<file path="src/rtl/rv32i_types.sv">
// Shared types for the cache-to-memory arbiter: cache line width, line type, arbiter states.
// Latency: none (type definitions only).
// Backpressure: none (type definitions only).
package rv32i_types;

  // One cache line is 32 bytes.
  localparam int LINE_WIDTH = 256;

  typedef logic [LINE_WIDTH-1:0] cacheline_t;

  typedef enum logic [1:0] {
    IDLE   = 2'd0,
    I_BUSY = 2'd1,
    D_BUSY = 2'd2,
    DONE   = 2'd3
  } arb_state_t;

  // Side most recently granted; a tie goes to the other side.
  typedef enum logic {
    GRANT_I = 1'b0,
    GRANT_D = 1'b1
  } grant_t;

endpackage

</file>
<file path="src/rtl/cache_arbiter_if.sv">
// Bundle of I-cache, D-cache and memory line-transfer signals around the arbiter.
// Latency: none (wiring only).
// Backpressure: a request is held by its cache until the matching resp pulse.
// Ports: slave = arbiter view (cache requests and memory data in, strobes/resps out);
//        master = environment view (caches and memory), directions reversed.
interface cache_arbiter_if;
  import rv32i_types::*;

  // I-cache side
  logic        i_pmem_read;
  logic [31:0] i_pmem_address;
  cacheline_t  i_pmem_rdata;
  logic        i_pmem_resp;

  // D-cache side
  logic        d_pmem_read;
  logic        d_pmem_write;
  logic [31:0] d_pmem_address;
  cacheline_t  d_pmem_wdata;
  cacheline_t  d_pmem_rdata;
  logic        d_pmem_resp;

  // Memory side
  logic        pmem_read;
  logic        pmem_write;
  logic [31:0] pmem_address;
  cacheline_t  pmem_wdata;
  cacheline_t  pmem_rdata;
  logic        pmem_resp;

  modport slave (
    input  i_pmem_read, i_pmem_address,
    input  d_pmem_read, d_pmem_write, d_pmem_address, d_pmem_wdata,
    input  pmem_rdata, pmem_resp,
    output i_pmem_rdata, i_pmem_resp,
    output d_pmem_rdata, d_pmem_resp,
    output pmem_read, pmem_write, pmem_address, pmem_wdata
  );

  modport master (
    output i_pmem_read, i_pmem_address,
    output d_pmem_read, d_pmem_write, d_pmem_address, d_pmem_wdata,
    output pmem_rdata, pmem_resp,
    input  i_pmem_rdata, i_pmem_resp,
    input  d_pmem_rdata, d_pmem_resp,
    input  pmem_read, pmem_write, pmem_address, pmem_wdata
  );

endinterface

</file>
<file path="src/rtl/cache_arbiter.sv">
// Arbitrates I-cache and D-cache line transfers onto one memory port, one transaction at a time.
// Latency: grant the cycle after a request is seen in IDLE; cache resp in the pmem_resp cycle.
// Backpressure: losing side keeps its request high and is served after the DONE cycle.
// Ports: clk, rst (sync, active high); bus = cache_arbiter_if.slave carrying all cache/memory signals.
module cache_arbiter
  import rv32i_types::*;
(
  input  logic           clk,
  input  logic           rst,
  cache_arbiter_if.slave bus
);

  arb_state_t  state_q, state_d;
  grant_t      last_grant_q, last_grant_d;
  logic [31:0] addr_q, addr_d;
  cacheline_t  wdata_q, wdata_d;
  logic        write_q, write_d;

  logic        i_req, d_req;
  logic        rd_c, wr_c, i_resp_c, d_resp_c;
  logic [31:0] addr_c;
  cacheline_t  wdata_c;

  always_comb begin
    state_d      = state_q;
    last_grant_d = last_grant_q;
    addr_d       = addr_q;
    wdata_d      = wdata_q;
    write_d      = write_q;
    rd_c         = 1'b0;
    wr_c         = 1'b0;
    i_resp_c     = 1'b0;
    d_resp_c     = 1'b0;
    addr_c       = '0;
    wdata_c      = '0;

    i_req = bus.i_pmem_read;
    d_req = bus.d_pmem_read | bus.d_pmem_write;

    unique case (state_q)
      IDLE: begin
        // I wins when alone, or on a tie when D was served last.
        if (i_req && (!d_req || last_grant_q == GRANT_D)) begin
          state_d      = I_BUSY;
          last_grant_d = GRANT_I;
          addr_d       = bus.i_pmem_address;
          wdata_d      = '0;
          write_d      = 1'b0;
        end else if (d_req) begin
          state_d      = D_BUSY;
          last_grant_d = GRANT_D;
          addr_d       = bus.d_pmem_address;
          wdata_d      = bus.d_pmem_wdata;
          // Read and write both high means a write-back.
          write_d      = bus.d_pmem_write;
        end
      end
      I_BUSY, D_BUSY: begin
        rd_c    = ~write_q;
        wr_c    = write_q;
        addr_c  = addr_q;
        wdata_c = wdata_q;
        if (bus.pmem_resp) begin
          i_resp_c = (state_q == I_BUSY);
          d_resp_c = (state_q == D_BUSY);
          state_d  = DONE;
        end
      end
      DONE: begin
        // One quiet cycle so the served cache can drop its request.
        state_d = IDLE;
      end
    endcase

    // Outputs are forced quiet while reset is asserted, even mid-transaction.
    if (rst) begin
      rd_c     = 1'b0;
      wr_c     = 1'b0;
      i_resp_c = 1'b0;
      d_resp_c = 1'b0;
      addr_c   = '0;
      wdata_c  = '0;
    end
  end

  assign bus.pmem_read    = rd_c;
  assign bus.pmem_write   = wr_c;
  assign bus.pmem_address = addr_c;
  assign bus.pmem_wdata   = wdata_c;
  assign bus.i_pmem_resp  = i_resp_c;
  assign bus.d_pmem_resp  = d_resp_c;
  // Read data goes to both caches; only resp tells a cache the data is its own.
  assign bus.i_pmem_rdata = bus.pmem_rdata;
  assign bus.d_pmem_rdata = bus.pmem_rdata;

  always_ff @(posedge clk) begin
    if (rst) begin
      state_q      <= IDLE;
      last_grant_q <= GRANT_D;
      addr_q       <= '0;
      wdata_q      <= '0;
      write_q      <= 1'b0;
    end else begin
      state_q      <= state_d;
      last_grant_q <= last_grant_d;
      addr_q       <= addr_d;
      wdata_q      <= wdata_d;
      write_q      <= write_d;
    end
  end

endmodule

</file>
<file path="src/flat_wrapper.sv">
// flat-port wrapper written by rule: the top's interface ports become plain ports
module cache_arbiter_flat import rv32i_types::*;
  (clk, rst, bus_i_pmem_read, bus_i_pmem_address, bus_d_pmem_read, bus_d_pmem_write, bus_d_pmem_address, bus_d_pmem_wdata, bus_pmem_rdata, bus_pmem_resp, bus_i_pmem_rdata, bus_i_pmem_resp, bus_d_pmem_rdata, bus_d_pmem_resp, bus_pmem_read, bus_pmem_write, bus_pmem_address, bus_pmem_wdata);
  cache_arbiter_if bus_i ();
  input  logic clk;
  input  logic rst;
  input wire logic [$bits(bus_i.i_pmem_read)-1:0] bus_i_pmem_read;
  input wire logic [$bits(bus_i.i_pmem_address)-1:0] bus_i_pmem_address;
  input wire logic [$bits(bus_i.d_pmem_read)-1:0] bus_d_pmem_read;
  input wire logic [$bits(bus_i.d_pmem_write)-1:0] bus_d_pmem_write;
  input wire logic [$bits(bus_i.d_pmem_address)-1:0] bus_d_pmem_address;
  input wire logic [$bits(bus_i.d_pmem_wdata)-1:0] bus_d_pmem_wdata;
  input wire logic [$bits(bus_i.pmem_rdata)-1:0] bus_pmem_rdata;
  input wire logic [$bits(bus_i.pmem_resp)-1:0] bus_pmem_resp;
  output wire logic [$bits(bus_i.i_pmem_rdata)-1:0] bus_i_pmem_rdata;
  output wire logic [$bits(bus_i.i_pmem_resp)-1:0] bus_i_pmem_resp;
  output wire logic [$bits(bus_i.d_pmem_rdata)-1:0] bus_d_pmem_rdata;
  output wire logic [$bits(bus_i.d_pmem_resp)-1:0] bus_d_pmem_resp;
  output wire logic [$bits(bus_i.pmem_read)-1:0] bus_pmem_read;
  output wire logic [$bits(bus_i.pmem_write)-1:0] bus_pmem_write;
  output wire logic [$bits(bus_i.pmem_address)-1:0] bus_pmem_address;
  output wire logic [$bits(bus_i.pmem_wdata)-1:0] bus_pmem_wdata;
  assign bus_i.i_pmem_read = bus_i_pmem_read;
  assign bus_i.i_pmem_address = bus_i_pmem_address;
  assign bus_i.d_pmem_read = bus_d_pmem_read;
  assign bus_i.d_pmem_write = bus_d_pmem_write;
  assign bus_i.d_pmem_address = bus_d_pmem_address;
  assign bus_i.d_pmem_wdata = bus_d_pmem_wdata;
  assign bus_i.pmem_rdata = bus_pmem_rdata;
  assign bus_i.pmem_resp = bus_pmem_resp;
  assign bus_i_pmem_rdata = bus_i.i_pmem_rdata;
  assign bus_i_pmem_resp = bus_i.i_pmem_resp;
  assign bus_d_pmem_rdata = bus_i.d_pmem_rdata;
  assign bus_d_pmem_resp = bus_i.d_pmem_resp;
  assign bus_pmem_read = bus_i.pmem_read;
  assign bus_pmem_write = bus_i.pmem_write;
  assign bus_pmem_address = bus_i.pmem_address;
  assign bus_pmem_wdata = bus_i.pmem_wdata;
  cache_arbiter u_core (.clk(clk), .rst(rst), .bus(bus_i));
endmodule
</file>
<file path="config.mk">
export PLATFORM = ihp-sg13g2
export DESIGN_NAME = cache_arbiter_flat
export DESIGN_NICKNAME = d
export VERILOG_FILES = /design/src/rtl/rv32i_types.sv /design/src/rtl/cache_arbiter_if.sv /design/src/rtl/cache_arbiter.sv /design/src/flat_wrapper.sv
export SDC_FILE = /design/constraint.sdc
export NUM_CORES = 1
export LEC_CHECK = 0
export ABC_AREA = 0
export BUFFER_PORTS_ARGS = -buffer_cell sg13g2_buf_2
export CAP_MARGIN = 20
export CELL_PAD_IN_SITES_DETAIL_PLACEMENT = 0
export CELL_PAD_IN_SITES_GLOBAL_PLACEMENT = 1
export CORE_AREA = 25 25 443 446
export DETAILED_ROUTE_END_ITERATION = 16
export DIE_AREA = 0 0 468 471
export GPL_TIMING_DRIVEN = 1
export PLACE_DENSITY_LB_ADDON = 0.1
export SETUP_SLACK_MARGIN = 0.05
export SYNTH_ARGS = -nofsm -noshare
export SYNTH_HDL_FRONTEND = slang
export SYNTH_SLANG_ARGS = --single-unit
</file>
<file path="constraint.sdc">
create_clock -name clk -period 2.5 [get_ports clk]
set_input_delay 0.5 -clock clk [delete_from_list [all_inputs] [get_ports clk]]
set_output_delay 0.5 -clock clk [all_outputs]
set_load 0.03 [all_outputs]
</file>
<file path="ihp-sg13g2_excerpts/config.mk">
# Excerpt of ihp-sg13g2/config.mk
# A value set with ?= is a default, which the design's own settings replace.
export DONT_USE_CELLS += \
sg13g2_lgcp_1 \
sg13g2_sighold \
sg13g2_slgcp_1 \
sg13g2_dfrbp_2
export MIN_ROUTING_LAYER    ?= Metal2
export MAX_ROUTING_LAYER    ?= Metal5
</file>
<file path="ihp-sg13g2_excerpts/tech.lef">
# Excerpt of ihp-sg13g2/lef/sg13g2_tech.lef
LAYER Metal2
  TYPE ROUTING ;
  DIRECTION VERTICAL ;
  PITCH 0.48 ;
  WIDTH 0.20 ;
END Metal2
LAYER Metal3
  TYPE ROUTING ;
  DIRECTION HORIZONTAL ;
  PITCH 0.42 ;
  WIDTH 0.20 ;
END Metal3
LAYER Metal4
  TYPE ROUTING ;
  DIRECTION VERTICAL ;
  PITCH 0.48 ;
  WIDTH 0.20 ;
END Metal4
LAYER Metal5
  TYPE ROUTING ;
  DIRECTION HORIZONTAL ;
  PITCH 0.42 ;
  WIDTH 0.20 ;
END Metal5
# Excerpt of ihp-sg13g2/lef/sg13g2_stdcell.lef
SITE CoreSite
  CLASS CORE ;
  SIZE 0.48 BY 3.78 ;
END CoreSite
</file>
<file path="ihp-sg13g2_excerpts/setRC.tcl">
# Excerpt of ihp-sg13g2/setRC.tcl
# Resistance in kohm and capacitance in pF, per um of wire. Final timing uses extracted values instead.
set_layer_rc -layer Metal2 -resistance 2.53519E-03 -capacitance 1.69121E-04
set_layer_rc -layer Metal3 -resistance 1.54329E-03 -capacitance 1.82832E-04
set_layer_rc -layer Metal4 -resistance 6.31424E-04 -capacitance 1.66454E-04
set_layer_rc -layer Metal5 -resistance 6.84051E-04 -capacitance 8.57431E-05
set_wire_rc -signal -resistance 2.07259E-03 -capacitance 1.73072E-04
set_wire_rc -clock -resistance 2.48603E-03 -capacitance 1.44812E-04
</file>
<file path="ihp-sg13g2_excerpts/cells.lib">
/* An excerpt, not the whole library; the values are those that the flow read. It holds, for a
   selection of cell families, the type with the most instances after synthesis of run 1. Some cells
   of the worst setup path after layout of run 1 are included. Delay tables are given for some arcs
   of that path, cut to the rows and columns near its slews and loads. Further tables are examples,
   with their first few index points only. Other cells, attributes and tables are omitted. */
/* ihp-sg13g2/lib/sg13g2_stdcell_typ_1p20V_25C.lib */
library (sg13g2_stdcell_typ_1p20V_25C) {
  delay_model : table_lookup;
  capacitive_load_unit (1,pf);
  leakage_power_unit : "1pW";
  time_unit : "1ns";
  voltage_unit : "1V";
  nom_temperature : 25;
  nom_voltage : 1.2;
  operating_conditions (sg13g2_stdcell_typ_1p20V_25C) {
    process : 1;
    temperature : 25;
    voltage : 1.2;
  }
  power_lut_template (POWER_7x7ds1) {
    variable_1 : input_transition_time;
    variable_2 : total_output_net_capacitance;
  }
  lu_table_template (TIMING_DELAY_7x7ds1) {
    variable_1 : input_net_transition;
    variable_2 : total_output_net_capacitance;
  }
  power_lut_template (passive_POWER_7x1ds1) {
    variable_1 : input_transition_time;
  }
  cell (sg13g2_a21oi_2) {
    area : 14.5152;
    pin (Y) {
      direction : "output";
      function : "!((A1*A2)+B1)";
      max_capacitance : 0.6;
      timing () {
        related_pin : "A1";
        timing_sense : negative_unate;
        timing_type : combinational;
        cell_rise (TIMING_DELAY_7x7ds1) {
          index_1 ("0.0966, 0.174");
          index_2 ("0.001, 0.0468");
          values ( \
            "0.0672979, 0.210893", \
            "0.0802396, 0.238021" \
          );
        }
      }
    }
    pin (A1) {
      direction : "input";
      capacitance : 0.00581304;
    }
    pin (A2) {
      direction : "input";
      capacitance : 0.00608028;
    }
    pin (B1) {
      direction : "input";
      capacitance : 0.00564011;
    }
  }
  cell (sg13g2_and2_1) {
    area : 9.072;
    cell_leakage_power : 137.61;
    pin (X) {
      direction : "output";
      function : "(A*B)";
      max_capacitance : 0.3;
      timing () {
        related_pin : "B";
        timing_sense : positive_unate;
        timing_type : combinational;
        cell_rise (TIMING_DELAY_7x7ds1) {
          index_1 ("0.0186, 0.0966");
          index_2 ("0.001, 0.0234, 0.039");
          values ( \
            "0.0708644, 0.139707, 0.183297", \
            "0.101782, 0.171414, 0.21506" \
          );
        }
      }
    }
    pin (A) {
      direction : "input";
      capacitance : 0.00254256;
    }
    pin (B) {
      direction : "input";
      capacitance : 0.00253612;
    }
  }
  cell (sg13g2_buf_1) {
    area : 7.2576;
    cell_leakage_power : 110.317;
    pin (X) {
      direction : "output";
      function : "A";
      max_capacitance : 0.3;
      timing () {
        related_pin : "A";
        timing_sense : positive_unate;
        timing_type : combinational;
        cell_rise (TIMING_DELAY_7x7ds1) {
          index_1 ("0.0186, 0.0966, 0.174");
          index_2 ("0.001, 0.0234, 0.039, 0.0648");
          values ( \
            "0.0497009, 0.115315, 0.158891, 0.230819", \
            "0.0829743, 0.149228, 0.192875, 0.26469", \
            "0.103788, 0.170779, 0.214343, 0.286279" \
          );
        }
      }
      internal_power () {
        related_pin : "A";
        rise_power (POWER_7x7ds1) {
          index_1 ("0.0186, 0.0966, 0.174");
          index_2 ("0.001, 0.0234, 0.039");
          values ( \
            "0.00571442, 0.00612442, 0.00611389", \
            "0.00544305, 0.00577911, 0.00585591", \
            "0.00548104, 0.00572757, 0.00573619" \
          );
        }
      }
    }
    pin (A) {
      direction : "input";
      capacitance : 0.00226339;
    }
  }
  cell (sg13g2_buf_2) {
    area : 9.072;
    pin (X) {
      direction : "output";
      function : "A";
      max_capacitance : 0.6;
      timing () {
        related_pin : "A";
        timing_sense : positive_unate;
        timing_type : combinational;
        cell_rise (TIMING_DELAY_7x7ds1) {
          index_1 ("0.0186, 0.0966, 0.174, 0.3294");
          index_2 ("0.001, 0.0468");
          values ( \
            "0.0560683, 0.126202", \
            "0.0935084, 0.164723", \
            "0.117733, 0.190429", \
            "0.152792, 0.229717" \
          );
        }
      }
    }
    pin (A) {
      direction : "input";
      capacitance : 0.00261926;
    }
  }
  cell (sg13g2_buf_4) {
    area : 14.5152;
    pin (X) {
      direction : "output";
      function : "A";
      max_capacitance : 1.2;
      timing () {
        related_pin : "A";
        timing_sense : positive_unate;
        timing_type : combinational;
        cell_rise (TIMING_DELAY_7x7ds1) {
          index_1 ("0.0966, 0.174, 0.3294");
          index_2 ("0.001, 0.0936");
          values ( \
            "0.112562, 0.189354", \
            "0.142069, 0.221334", \
            "0.186016, 0.270647" \
          );
        }
      }
    }
    pin (A) {
      direction : "input";
      capacitance : 0.00370215;
    }
  }
  cell (sg13g2_dfrbpq_1) {
    area : 48.9888;
    cell_leakage_power : 510.516;
    pin (Q) {
      direction : "output";
      function : "IQ";
      max_capacitance : 0.3;
      timing () {
        related_pin : "CLK";
        timing_sense : non_unate;
        timing_type : rising_edge;
        cell_fall (TIMING_DELAY_7x7ds1) {
          index_1 ("0.0186, 0.0966, 0.174");
          index_2 ("0.0234, 0.039");
          values ( \
            "0.209118, 0.243731", \
            "0.246853, 0.281603", \
            "0.272107, 0.306819" \
          );
        }
      }
    }
    pin (CLK) {
      direction : "input";
      capacitance : 0.00276968;
      internal_power () {
        rise_power (passive_POWER_7x1ds1) {
          index_1 ("0.0186, 0.0966, 0.174");
          values ( \
            "0.0110468, 0.0106605, 0.0106869" \
          );
        }
      }
    }
    pin (D) {
      direction : "input";
      capacitance : 0.00141962;
    }
    pin (RESET_B) {
      direction : "input";
      capacitance : 0.00508666;
    }
    ff (IQ,IQN) {
      clear : "RESET_B'";
      clocked_on : "CLK";
      next_state : "D";
    }
  }
  cell (sg13g2_nand2b_1) {
    area : 9.072;
    pin (Y) {
      direction : "output";
      function : "!(!A_N*B)";
      max_capacitance : 0.3;
      timing () {
        related_pin : "A_N";
        timing_sense : positive_unate;
        timing_type : combinational;
        cell_fall (TIMING_DELAY_7x7ds1) {
          index_1 ("0.0186, 0.0966, 0.174");
          index_2 ("0.001, 0.0234");
          values ( \
            "0.0626503, 0.158686", \
            "0.0948581, 0.191487", \
            "0.11484, 0.211766" \
          );
        }
      }
    }
    pin (A_N) {
      direction : "input";
      capacitance : 0.00224218;
    }
    pin (B) {
      direction : "input";
      capacitance : 0.00302537;
    }
  }
  cell (sg13g2_nor2_1) {
    area : 7.2576;
    cell_leakage_power : 82.9235;
    pin (Y) {
      direction : "output";
      function : "!(A+B)";
      max_capacitance : 0.3;
    }
    pin (A) {
      direction : "input";
      capacitance : 0.00304068;
    }
    pin (B) {
      direction : "input";
      capacitance : 0.00291906;
    }
  }
}
</file>
-- The excerpt's cells in the synthesized netlist of run 1
- cells by type (library cell ; count ; area of all instances (um2)):
    buf_1 ; 552 ; 4006.2
    and2_1 ; 321 ; 2912.1
    nor2_1 ; 293 ; 2126.5
    dfrbpq_1 ; 292 ; 14304.7
    buf_2 ; 42 ; 381.0
    buf_4 ; 28 ; 406.4
    nand2b_1 ; 3 ; 27.2
    other types (15) ; 376 ; 4520.9
    total ; 1907 ; 28685.1

-- Worst setup path after layout of run 1, arc by arc
Loads are pin plus wire capacitance. Wire resistance can move a delay away from a plain table lookup.
- path type: flip-flop to output port
- launch clock arrival: 0.2795 ns
- arcs (library cell ; timing arc ; transitions ; input wire delay (ns) ; slew at the input (ns) ; fanout ; load capacitance (pF) ; arc delay (ns)):
    dfrbpq_1 ; CLK to Q ; rise to fall ; 0.0000 ; 0.0255 ; 5 ; 0.0241 ; 0.2138
    nand2b_1 ; A_N to Y ; fall to fall ; 0.0002 ; 0.0797 ; 2 ; 0.0216 ; 0.1762
    a21oi_2 ; A1 to Y ; fall to rise ; 0.0005 ; 0.1394 ; 2 ; 0.0188 ; 0.1333
    buf_4 ; A to X ; rise to rise ; 0.0002 ; 0.1063 ; 8 ; 0.0663 ; 0.1682
    buf_1 ; A to X ; rise to rise ; 0.0008 ; 0.0828 ; 7 ; 0.0459 ; 0.2048
    buf_2 ; A to X ; rise to rise ; 0.0026 ; 0.1919 ; 7 ; 0.0252 ; 0.1604
    buf_1 ; A to X ; rise to rise ; 0.0001 ; 0.0653 ; 3 ; 0.0096 ; 0.0950
    and2_1 ; B to X ; rise to rise ; 0.0001 ; 0.0488 ; 1 ; 0.0047 ; 0.0942
    buf_2 ; A to X ; rise to rise ; 0.0000 ; 0.0336 ; 1 ; 0.0339 ; 0.1134
- data arrival time: 1.6439 ns
- required time: 2.0000 ns
- setup slack: 0.3561 ns

==> results summary, run 1 <==
The max-slew violation total from the final report came to 0. The required time at the worst-slack endpoint came out at 2.00 ns. The register bit total from synthesis is 292.

The number of iterations in the first detailed-routing pass is 4. In the final layout, the share of cells above drive strength 1 is 0.2893. The number of antenna repair diodes is 0. The critical path in this run is classified as flop to output port. The critical path's largest stage delay is 0.21 ns.

The maximum achievable frequency is 0.4664 GHz. Setup repair after global routing left no endpoint under its margin. OpenSTA, run right after detailed placement, puts the worst setup slack at 0.2180 ns. The tool flagged a number of max-cap violations equal to 0. The final wirelength came out at 103900 um.

The count of distinct cell types in the synthesized netlist came out at 22. CTS placed an instance of buf_16 at the clock tree root. Entering global routing, the biggest net connects 9 pins. The number of antenna violations at the first check in global routing is 0.

The power per standard cell area is 403.8 mW/mm2. The number of cells in the finished layout apart from fillers is 2430. The TritonCTS sink count came out at 292. Sorting the synthesized cells by area gives the leading types as dfrbpq_1 50%, buf_1 14%, and2_1 10%.

The startpoint kind of the worst setup timing path is a flop. The class of the tightest hold or removal check is flop to flop. On the critical path, the stage with the largest delay is an instance of dfrbpq_1. The number of buffers inserted during clock tree synthesis is 46. After global routing, the most crowded layer is Metal2. Clock-pin slew was measured on the worst setup and hold paths at 0.03 ns. The final-report hold violation count came to 0. The sum of negative setup slack is 0 ns. The post-synthesis cell area came out at 0.02869 mm2. Measured along the y axis, the die boundary spans 471 um. The final weighted congestion in routability-driven placement is 0.5911. The final period utilization came out at 0.8575.

The average cell area after synthesis is 15.05 um2. The clock passes through at most 3 buffers. For this run, global-route usage on Metal4 was measured as 0.002906. For this run, the post-layout net count is 3010. The critical path data arrival time came out at 1.64 ns. The most used standard cell by instance count after synthesis is buf_1. In this run the static leakage power is 8793 nW. Summed over all instances, the cell type with the most area after synthesis is dfrbpq_1.

The run finished with clean final reports. The signed area change from the synthesized netlist to the final layout came out at 21.38%. The final setup violation count is 0. The signal on the critical path passes through nand2b_1, a21oi_2, buf_4, buf_1, buf_2, buf_1, and2_1, buf_2.

The global-route wire length before repair came out at 140700 um. The count of placed standard cells including taps came out at 2380. The routed length per placed instance is 42.75 um. The most used flip-flop cell after synthesis is dfrbpq_1.

Along the worst path, the maximum fanout reaches 8. The detailed-route DRC error count came out at 0. After floorplanning, the core was divided into 110 placement rows. The buffering stage count on the worst path with inverters included is 5. Between clock sinks in the finished design, the worst skew comes to 0.006420 ns.

For this run, the number of Yosys warnings is 1. The top-level port count is 1386. The number of H-tree levels is 3. Counting every instance in the synthesized netlist gives 1907.

TritonCTS built the clock tree. The tightest slew margin relative to the limit is 0.8881. The cell class contributing the biggest share of worst-path delay is buffers and inverters. The transition time at the pin with the least slew margin came out at 0.2805 ns. The worst setup path is captured at an output port.

The area of the core is 0.1734 mm2. The total setup buffers inserted after CTS is 0. The effective utilization at floorplan is 0.1654. The number of buffers added on ports came out at 617. The Metal2 track utilization from global routing is 0.1365. The share of synthesized area in the top cell type comes to 0.4987. The worst vdd rail ir drop came out at 4576 uV. In the global route stage, overall resource usage came out at 0.05915. The Metal3 usage in global routing is 0.1007. The routed layout has 13370 vias. The half-perimeter wire length of the detailed placement result is 88470 um. For the finished layout, the period the worst path requires is 2.144 ns. The global-route congestion overflow total came out at 0. The remaining number of nets flagged by the antenna check after routing came out at 0. The floorplan step defined a die boundary enclosing 0.2204 mm2. The source-to-sink clock delay at the later pin of the worst-skew pair is 0.29 ns. The max-fanout violation count is 0. The die width came out at 468 um. The via count of the first global-routing pass came out at 15080.

The setup slack of the critical path after layout came out at 0.3561 ns. For this run, the register share of the synthesized area comes to 0.4987. Sorting the synthesized cells by how often they occur yields 552 x buf_1, 321 x and2_1, 293 x nor2_1. Dividing the detail-routed via count by the number of cells gives 5.503. The violation count after the first detailed-routing iteration came out at 546. The flow inserted 0 tap cells.
cells by family (layout without fill, tap and decap cells):
group | Yosys count | count (layout) | share of synthesized area
compound gates | 296 | 296 | 0.1155
simple gates | 663 | 663 | 0.1911
buf+inv | 655 | 887 | 0.1944
other cells | 1 | 292 | 0.0002530
flops | 292 | 292 | 0.4987
worst min-delay path, delay by kind of cell, from the launching register on:
family | cells | cell delay [ns]
DFF | 1 | 0.17
and+or+nand+nor | 1 | 0.04
AOI/OAI and AO/OA | 1 | 0.06
what timing repair did:
action | CTS | global route
resized for setup | 0 | 3
hold buffers | 0 | 0
setup endpoints to repair | 0 | 29
metal layers:
| metal | vias up | routed length [um] |
|---|---|---|
| Metal5 | - | 0 |
| Metal1 | 6806 | - |
| Metal3 | 235 | 48320 |
| Metal4 | 0 | 1889 |
| Metal2 | 6331 | 53670 |
worst paths after layout:
kind / end / start / cells past startpoint / slack (ns)
setup / recovery: bus_pmem_wdata[185] / u_core.state_q[1] / 8 / 0.36
hold / removal: u_core.wdata_q[173] / u_core.wdata_q[173] / 2 / 0.30
setup reg to reg: u_core.wdata_q[17] / u_core.state_q[1] / 8 / 0.94
hold reg to reg: u_core.wdata_q[173] / u_core.wdata_q[173] / 2 / 0.30
where the power goes:
group,switching (mW),internal (mW)
sequential,0.218,7.09
clock,1.57,2.86
combinational,1.47,0.853
final cells by class:
type | count | area, um2
Multi-Input combinational cell | 959 | 8818
Clock inverter | 1 | 10.89
Sequential cell | 292 | 14300
Fill cell | 12560 | 138600
Clock buffer | 49 | 2223
Tie cell | 292 | 2119
Inverter | 1 | 5.443
Timing Repair Buffer | 836 | 7350
flip-flops by register name, indices dropped and copies added (netlist names):
name                 count
u_core.wdata_q         256
u_core.state_q           2
u_core.write_q           1
u_core.last_grant_q      1
u_core.addr_q           32
stage by stage:
stage,hold slack [ns],power [mW],utilization,area (um2)
4_1_cts,0.3027,14.27,0.2008,34820
6_report,0.3002,14.07,0.2008,34830
3_5_place_dp,0.2952,9.749,0.1879,32580
3_3_place_gp,0.2898,9.762,0.1878,32570
5_1_grt,0.2976,14.75,0.2008,34830
2_1_floorplan,0.2803,9.537,-,30810
placed cells by master (no fill, tap or decap), types with 2 or more instances in the layout:
cell type  instances
buf_2            641
and2_1           321
nor2_1           293
dfrbpq_1         292
tiehi            292
a22oi_1          256
buf_1            186
buf_16            49
nor3_1            33
a221oi_1          32
nor2b_1            6
buf_8              6
o21ai_1            4
nand2_1            3
a21oi_1            3
buf_4              3
nand2b_1           2
(Power assumes the default switching activity.)
==> run 2, diff against run 1 <==
ABC_AREA = 1   (was 0)
==> run 2 against run 1 <==
Net effect: register-to-register slack got worse by 0.09 ns; via count increased by 8.1%; design area is 9.4% higher; non-clock buffer count unchanged; hold slack gained 0.0015 ns; wire length rose by 15%; die area stayed put; critical path type unchanged; largest power group unchanged.
==> results summary, run 2 <==
The top-area cell type share of the netlist area is 0.4430 (-0.05569). The critical path data arrival time came out at 1.61 ns (-0.03 ns). The source-to-sink clock delay at the later pin of the worst-skew pair came out at 0.29 ns (about the same).

After global routing, the most crowded layer is Metal2. The setup slack of the critical path after layout came out at 0.3886 ns (+0.03246 ns). The total die area is 0.2204 mm2 (unchanged).

The number of fill cells in the layout was 12520 (-0.29%). The final wirelength is 119400 um (+15%). The worst hold path begins at u_core.wdata_q[202]. The sum of negative setup slack came to 0 ns (unchanged). The area taken by multi-input logic gates came out at 0.01208 mm2 (+37%). In this run the worst setup path begins at u_core.state_q[1]. The wire length on Metal3 is 61320 um (+27%). The Metal3 usage in global routing is 0.1277 (+0.02703).

The reported leakage power is 8593 nW (-2.3%). The number of buffers added on ports is 617 (unchanged). The proportion of synthesized chip area in sequential cells was 0.4430 (-0.05569). The synthesis warning total was 1 (unchanged). The tap cell instance count came out at 0 (unchanged). The via count was 14460 (+8.1%).

The remaining number of nets flagged by the antenna check after routing came out at 0 (unchanged). The synthesized instance count is 2193 (+15%). The minimum period implied by the final worst setup slack is 2.111 ns (-0.03246 ns). The worst setup path is captured at an output port. dfrbpq_1 takes more of the synthesized area than any other cell. The area of the core was 0.1734 mm2 (unchanged). The flow ran to the end, and the final reports show no timing, DRC or antenna violations.

The total setup buffers inserted after CTS was 0 (unchanged). The largest registers in the layout are u_core.wdata_q (256), u_core.addr_q (32), u_core.state_q (2). The maximum clock path buffer count came out at 3 (unchanged).

The maximum achievable frequency is 0.4736 GHz (+1.5%). The final setup violation count came out at 0 (unchanged). The routed length per placed instance came out at 43.87 um (+2.6%). The largest family of logic cells by synthesized area is simple AND/OR/NAND/NOR gates. The global-route wire length before repair is 159500 um (+13%). The simple-gate portion of the synthesized area is 0.2480 (+0.05687). In the synthesized netlist the dominant register cell turns out to be dfrbpq_1. The wire length the detailed router placed on Metal2 was 55200 um (+2.9%).

The effective utilization at floorplan came out at 0.1862 (+0.02073). Leaving out fill and tap cells, the most frequent cells in the layout are 634 x buf_2, 353 x nand2_1, 321 x nor2b_1. The transition time at the pin with the least slew margin is 0.2974 ns (+0.01683 ns). The final-report hold violation count is 0 (unchanged).

The worst setup slack for register-to-register paths is 0.85 ns (-0.09 ns). By area the synthesized netlist is led by dfrbpq_1 44%, buf_1 12%, a21oi_2 9.0%. The count of distinct cell types in the synthesized netlist was 20 (-9.1%). The worst register-to-register path ends at u_core.wdata_q[142]. The number of H-tree levels came out at 3 (unchanged). The half-perimeter wire length of the detailed placement result is 103000 um (+16%). The number of resized instances in the post-cts repair step came out at 0 (unchanged).

The die width came to 468 um (unchanged). The worst slack at placement came out at 0.3454 ns (+0.1274 ns). STA classifies the critical path startpoint as a flop.

The max-cap violation count came out at 0 (unchanged). Setup repair after global routing left no endpoint under its margin. The max-fanout violation count is 0 (unchanged).

The final period utilization came out at 0.8446 (-0.01299). The clock edge transition at the registers on the reported setup and hold paths came out at 0.03 ns (about the same). The highest net fanout along the worst path is 8 (unchanged). The class of the tightest hold or removal check is flop to flop. The required time at the worst-slack endpoint is 2.00 ns (about the same). The max-slew violation total from the final report came to 0 (unchanged).

The per-cell via count in the routed design came to 5.311 (-3.5%). The origin of the critical flop-to-flop path is u_core.state_q[1]. The post-synthesis cell area came to 0.03229 mm2 (+13%). The pin count of the biggest net entering global routing came out at 9 (unchanged).

The share of cell area taken by muxes after synthesis is 0 (unchanged). The parity-gate share of the synthesized area counting xor and xnor cells came to 0.0004495 (+0.0004495). The Metal2 track utilization from global routing is 0.1389 (+0.002400). The count of standard-cell rows is 110 (unchanged). The clock skew after layout is 0.007625 ns (+0.001205 ns). TritonCTS built the clock tree. The worst vdd rail ir drop came to 7935 uV (+73%). The hold-fix buffer count after cts came to 0 (unchanged).

The final weighted congestion in routability-driven placement is 0.5937 (+0.44%). The number of antenna repair diodes came out at 0 (unchanged). The buffer cell driving the clock tree root is buf_16. The routed length on Metal4 came out at 2339 um (+24%). The compound-gate portion of the synthesized area is 0.1255 (+0.009929). The number of buffers inserted during clock tree synthesis is 46 (unchanged).

The critical path ends at bus_pmem_wdata[234]. After synthesis, the most frequently instantiated cells are 552 x buf_1, 354 x nand2_1, 321 x nor2b_1. The number of iterations in the first detailed-routing pass came out at 4 (unchanged). The combined flip-flop and latch cell area was 0.01430 mm2 (unchanged). The average cell area after synthesis came out at 14.72 um2 (-2.1%). The number of flip-flops under the largest register name is 256 (unchanged). Compared with the post-synthesis result, the final layout area differs by 18.01%. The proportion of layout cells with a drive suffix above 1 is 0.4045 (+0.1152).

The most common cell in the synthesized netlist is buf_1. The height of the die was 471 um (unchanged). The top-level port count was 1386 (unchanged). The global-route congestion overflow total is 0 (unchanged). The global-route Metal4 utilization came out at 0.005118 (+0.002212).

The worst-case reg-to-reg path depth is 8 (unchanged). The violation count after the first detailed-routing iteration is 451 (-17%). The number of nets in the final layout is 3302 (+9.7%). The number of antenna violations at the first check in global routing was 0 (unchanged). The via count of the first global-routing pass is 16820 (+12%). The TritonCTS sink count came to 292 (unchanged). The tightest slew margin relative to the limit came out at 0.8814 (-0.006712). Leaving out fill and tap cells, the most frequent cell in the layout is buf_2. The power per standard cell area is 464.7 mW/mm2 (+15%). The all-layer global routing usage came out at 0.06801 (+0.008863). The register bit total from synthesis is 292 (unchanged). The detailed-route DRC error count is 0 (unchanged). More flip-flops sit in one register than any other, and that register is u_core.wdata_q. The critical path is of the flop to output port type.
-- run 2: cell types whose count changed after synthesis, moves of 22 or more --
cell / previous run / this run
a21oi_2: 0 / 201
nand2_2: 0 / 201
and2_1: 321 / 0
o21ai_1: 4 / 33
nor2b_1: 6 / 321
nor2_1: 293 / 34
a21oi_1: 4 / 92
buf_8: 31 / 9
buf_4: 28 / 5
nand2_1: 3 / 354
a22oi_1: 256 / 0
a221oi_1: 32 / 0
nor3_1: 33 / 0
buf_16: 1 / 23
-- run 2: layer usage --
metal   share of wire  vias to the layer above
Metal4          0.020                       29
Metal1              -                     7356
Metal5         0.0045                        -
Metal3           0.51                      250
Metal2           0.46                     6822
-- run 2: where the power goes --
part           internal [mW]  switching, mW
sequential              7.71          0.425
clock                   2.86           1.61
combinational           1.87           3.24
-- run 2: worst min path at each step --
stage | end | slack, ns | cells past startpoint
6_report | u_core.wdata_q[202] | 0.30 | 2
4_1_cts | u_core.wdata_q[18] | 0.28 | 3
5_1_grt | u_core.wdata_q[10] | 0.28 | 3
3_5_place_dp | u_core.wdata_q[220] | 0.29 | 2
2_1_floorplan | u_core.wdata_q[185] | 0.28 | 2
3_3_place_gp | u_core.wdata_q[220] | 0.29 | 2
-- run 2: cell families after synthesis --
family | Yosys count
buf+inv | 654
flops | 292
xor+xnor | 1
simple gates | 919
other cells | 1
compound gates | 326
-- run 2: cell type report --
cell class | count | share of cell area
Clock inverter | 1 | 0.0002857
Sequential cell | 292 | 0.3754
Tie cell | 292 | 0.05561
Timing Repair Buffer | 836 | 0.1925
Multi-Input combinational cell | 1246 | 0.3170
Clock buffer | 49 | 0.05833
Inverter | 6 | 0.0009046
-- run 2: stage by stage --
stage | cell area (um2) | utilization | power [mW] | hold WS, ns | cells
after global routing | 38110 | 0.2197 | 18.75 | 0.2761 | 2722
after floorplan | 34400 | - | 12.65 | 0.2811 | 2484
after CTS | 38100 | 0.2197 | 18.02 | 0.2787 | 2722
after detailed placement | 35870 | 0.2068 | 13.44 | 0.2936 | 2672
after global placement | 35870 | 0.2068 | 13.48 | 0.2931 | 2672
final | 38110 | 0.2197 | 17.71 | 0.3017 | 2722
-- run 2: worst max-delay path, cell delays in order (launching register included) --
cell and delay (ns):
dfrbpq_1 0.23, xor2_1 0.18, nand2_2 0.10, buf_4 0.11, buf_2 0.13, buf_1 0.17, buf_1 0.16, nor2b_1 0.09
buf_2 0.14
==> run 3, diff against run 2 <==
clock period = 1.8 ns   (was 2.5 ns; I/O delays follow)
==> run 3 against run 2 <==
Net effect: register-to-register slack worse by 0.48 ns; combinational power up 87%; clock skew up 0.0015 ns; setup slack worse by 0.33 ns; first-iteration DRC count up 9.8%; design area up 13%; flip-flop and latch count unchanged; hold slack worse by 0.055 ns; final cell count up 1.6%; clock power up 38%; core utilization up 2.9 points; non-clock buffer count up 43; critical path type unchanged; critical endpoint is now bus_pmem_wdata[83]; largest power group unchanged.
==> results summary, run 3 (same netlist as run 2, synthesis figures left out) <==
The final wirelength is 119200 um (-0.14%). The detailed-route DRC error count is 0 (unchanged). The maximum achievable frequency is 0.5737 GHz. The utilization after layout is 0.2485 (+0.02879). The highest net fanout along the worst path is 8 (unchanged).

The global-route wire length before repair came out at 158600 um (-0.58%). The max-cap violation count is 0 (unchanged). The max-slew violation total from the final report came out at 0 (unchanged).

The reported leakage power came out at 8444 nW (-1.7%). The via count of the first global-routing pass is 16640 (-1.1%). The critical path data arrival time came out at 1.38 ns (-0.23 ns). Leaving out fill and tap cells, the most frequent cells in the layout are 433 x buf_2, 353 x nand2_1, 292 x tiehi. The area of the core came out at 0.1734 mm2 (unchanged). The final hold slack is 0.2469 ns (-0.05478 ns). The tree is rooted in a buf_16. The count of standard-cell rows came out at 110 (unchanged). The die width is 468 um (unchanged).

The effective utilization at floorplan came out at 0.1862 (unchanged). The number of buffers added on ports came out at 617 (unchanged). The minimum period implied by the final worst setup slack is 1.743 ns.

The per-cell via count in the routed design came out at 5.253 (-1.1%). The via count came out at 14530 (+0.47%). The final standard cell area without fillers came out at 0.04310 mm2 (+13%).

Among all stages on the critical path, the largest delay is contributed by dfrbpq_2. STA classifies the critical path startpoint as a flop. The remaining number of nets flagged by the antenna check after routing came out at 0 (unchanged). The hold-fix buffer count after cts came out at 0 (unchanged).

The half-perimeter wire length of the detailed placement result came out at 102800 um (-0.26%). The signed area change from the synthesized netlist to the final layout came out at 33.48%. The routed length per placed instance is 43.12 um (-1.7%). The library cell used most frequently in the layout, excluding fill and tap cells, is buf_2. The number of iterations in the first detailed-routing pass is 4 (unchanged). The flow ran to the end, and the final reports show no timing, DRC or antenna violations.

The height of the die is 471 um (unchanged). The TritonCTS sink count came out at 292 (unchanged). The instance area after placement was 0.03622 mm2 (+0.97%). The path class of the tightest hold or removal check is primary input to flop. STA classifies the critical path endpoint as an output port. The clock skew after layout came out at 0.009093 ns (+0.001468 ns). The violation count after the first detailed-routing iteration came out at 495 (+9.8%). The max-fanout violation count is 0 (unchanged). The final weighted congestion in routability-driven placement is 0.5918 (-0.32%). The maximum clock path buffer count is 3 (unchanged).

TritonCTS built the clock tree. The classification of the worst setup path is flop to output port. The required time at the worst-slack endpoint is 1.44 ns (-0.56 ns).

The sum of negative setup slack came out at 0 ns (unchanged). In this design, the critical path's most frequently occurring cell is buf_16. The tightest slew margin relative to the limit came out at 0.8900 (+0.008573). The proportion of layout cells with a drive suffix above 1 was 0.4846 (+0.08015). The number of antenna violations at the first check in global routing came out at 0 (unchanged). Traced cell by cell, the critical path runs through xor2_1, buf_2, nand2_2, buf_16, buf_16, buf_16, buf_1, nor2b_1, buf_2. The number of nets in the final layout is 3345 (+1.3%).

The pin count of the biggest net entering global routing is 9 (unchanged). The global-route congestion overflow total is 0 (unchanged). The final-report hold violation count was 0 (unchanged). The final setup violation count is 0 (unchanged). The transition time at the pin with the least slew margin came out at 0.2759 ns (-0.02150 ns). Setup repair after global routing could not meet its margin everywhere. The all-layer global routing usage came out at 0.06767 (-0.0003428). The top-level port count came to 1386 (unchanged).

The clock edge transition at the registers on the reported setup and hold paths came out at 0.03 ns (about the same). The largest registers in the layout are u_core.wdata_q (256), u_core.addr_q (32), u_core.state_q (2). The worst vdd rail ir drop is 7672 uV (-3.3%). The register with the most flip-flops in the final layout is u_core.wdata_q. The critical path's largest stage delay came out at 0.19 ns (-0.04 ns). Dividing the final minimum period by the clock period gives 0.9683. The source-to-sink clock delay at the later pin of the worst-skew pair came out at 0.29 ns (about the same). The number of buffers inserted during clock tree synthesis came out at 46 (unchanged). The tap cell instance count is 0 (unchanged). The power per standard cell area is 627.6 mW/mm2 (+35%).

The number of antenna repair diodes came to 0 (unchanged). The total die area is 0.2204 mm2 (unchanged). The number of H-tree levels is 3 (unchanged). The number of flip-flops under the largest register name was 256 (unchanged).
-- run 3: changes by cell type in the layout (fill, tap and decap cells not counted), sizes merged --
cell,before,now
buf,885,928
-- run 3: cell type report --
type                       count  area (um2)
timing repair buffer         879       11700
tie                          292        2119
sequential                   292       14310
fill                       12150      130300
inverter                       6       34.47
clock buffer                  49        2223
clock inverter                 1       10.89
multi-input combinational   1246       12710
-- run 3: worst paths after layout --
path / startpoint / end / slack (ns) / cells past startpoint
min reg2reg: u_core.wdata_q[236] / u_core.wdata_q[236] / 0.30 / 2
max reg2reg: u_core.state_q[1] / u_core.wdata_q[233] / 0.37 / 9
max: u_core.state_q[1] / bus_pmem_wdata[83] / 0.06 / 9
min: bus_d_pmem_wdata[74] / u_core.wdata_q[74] / 0.25 / 3
-- run 3: where the power goes --
| part | switching, mW | internal (mW) |
|---|---|---|
| clock | 2.20 | 3.97 |
| combinational | 4.92 | 4.62 |
| sequential | 0.621 | 10.7 |
| total | 7.74 | 19.3 |
-- run 3: worst max-delay path: cells and delay by family, from the launching register on --
kind	cells	cell delay, ns
buffers and inverters	6	0.63
flip-flops	1	0.19
AND/OR/NAND/NOR	2	0.18
XOR/XNOR	1	0.10
-- run 3: per-stage QoR --
stage               std cells  total power, mW  setup WS [ns]
global route             2765            28.54        -0.1527
global placement         2688            18.91       -0.03517
floorplan                2484            17.58         0.3791
CTS                      2752            26.64       -0.09498
detailed placement       2696            18.92        -0.1702
finish                   2765            27.05        0.05706
-- run 3: per-layer routing --
layer,wire [um],GRT usage,up-vias
Metal4,2413,0.005024,23
Metal5,434,0.0008811,-
Metal3,61560,0.1281,258
Metal2,54820,0.1373,6769
Metal1,-,-,7475
-- run 3: what timing repair did --
item	4_1_cts	5_1_grt
endpoints found under the setup margin	290	286
pin swaps	1	1
resized for setup	423	261
setup buffers	7	15
cloned	0	0
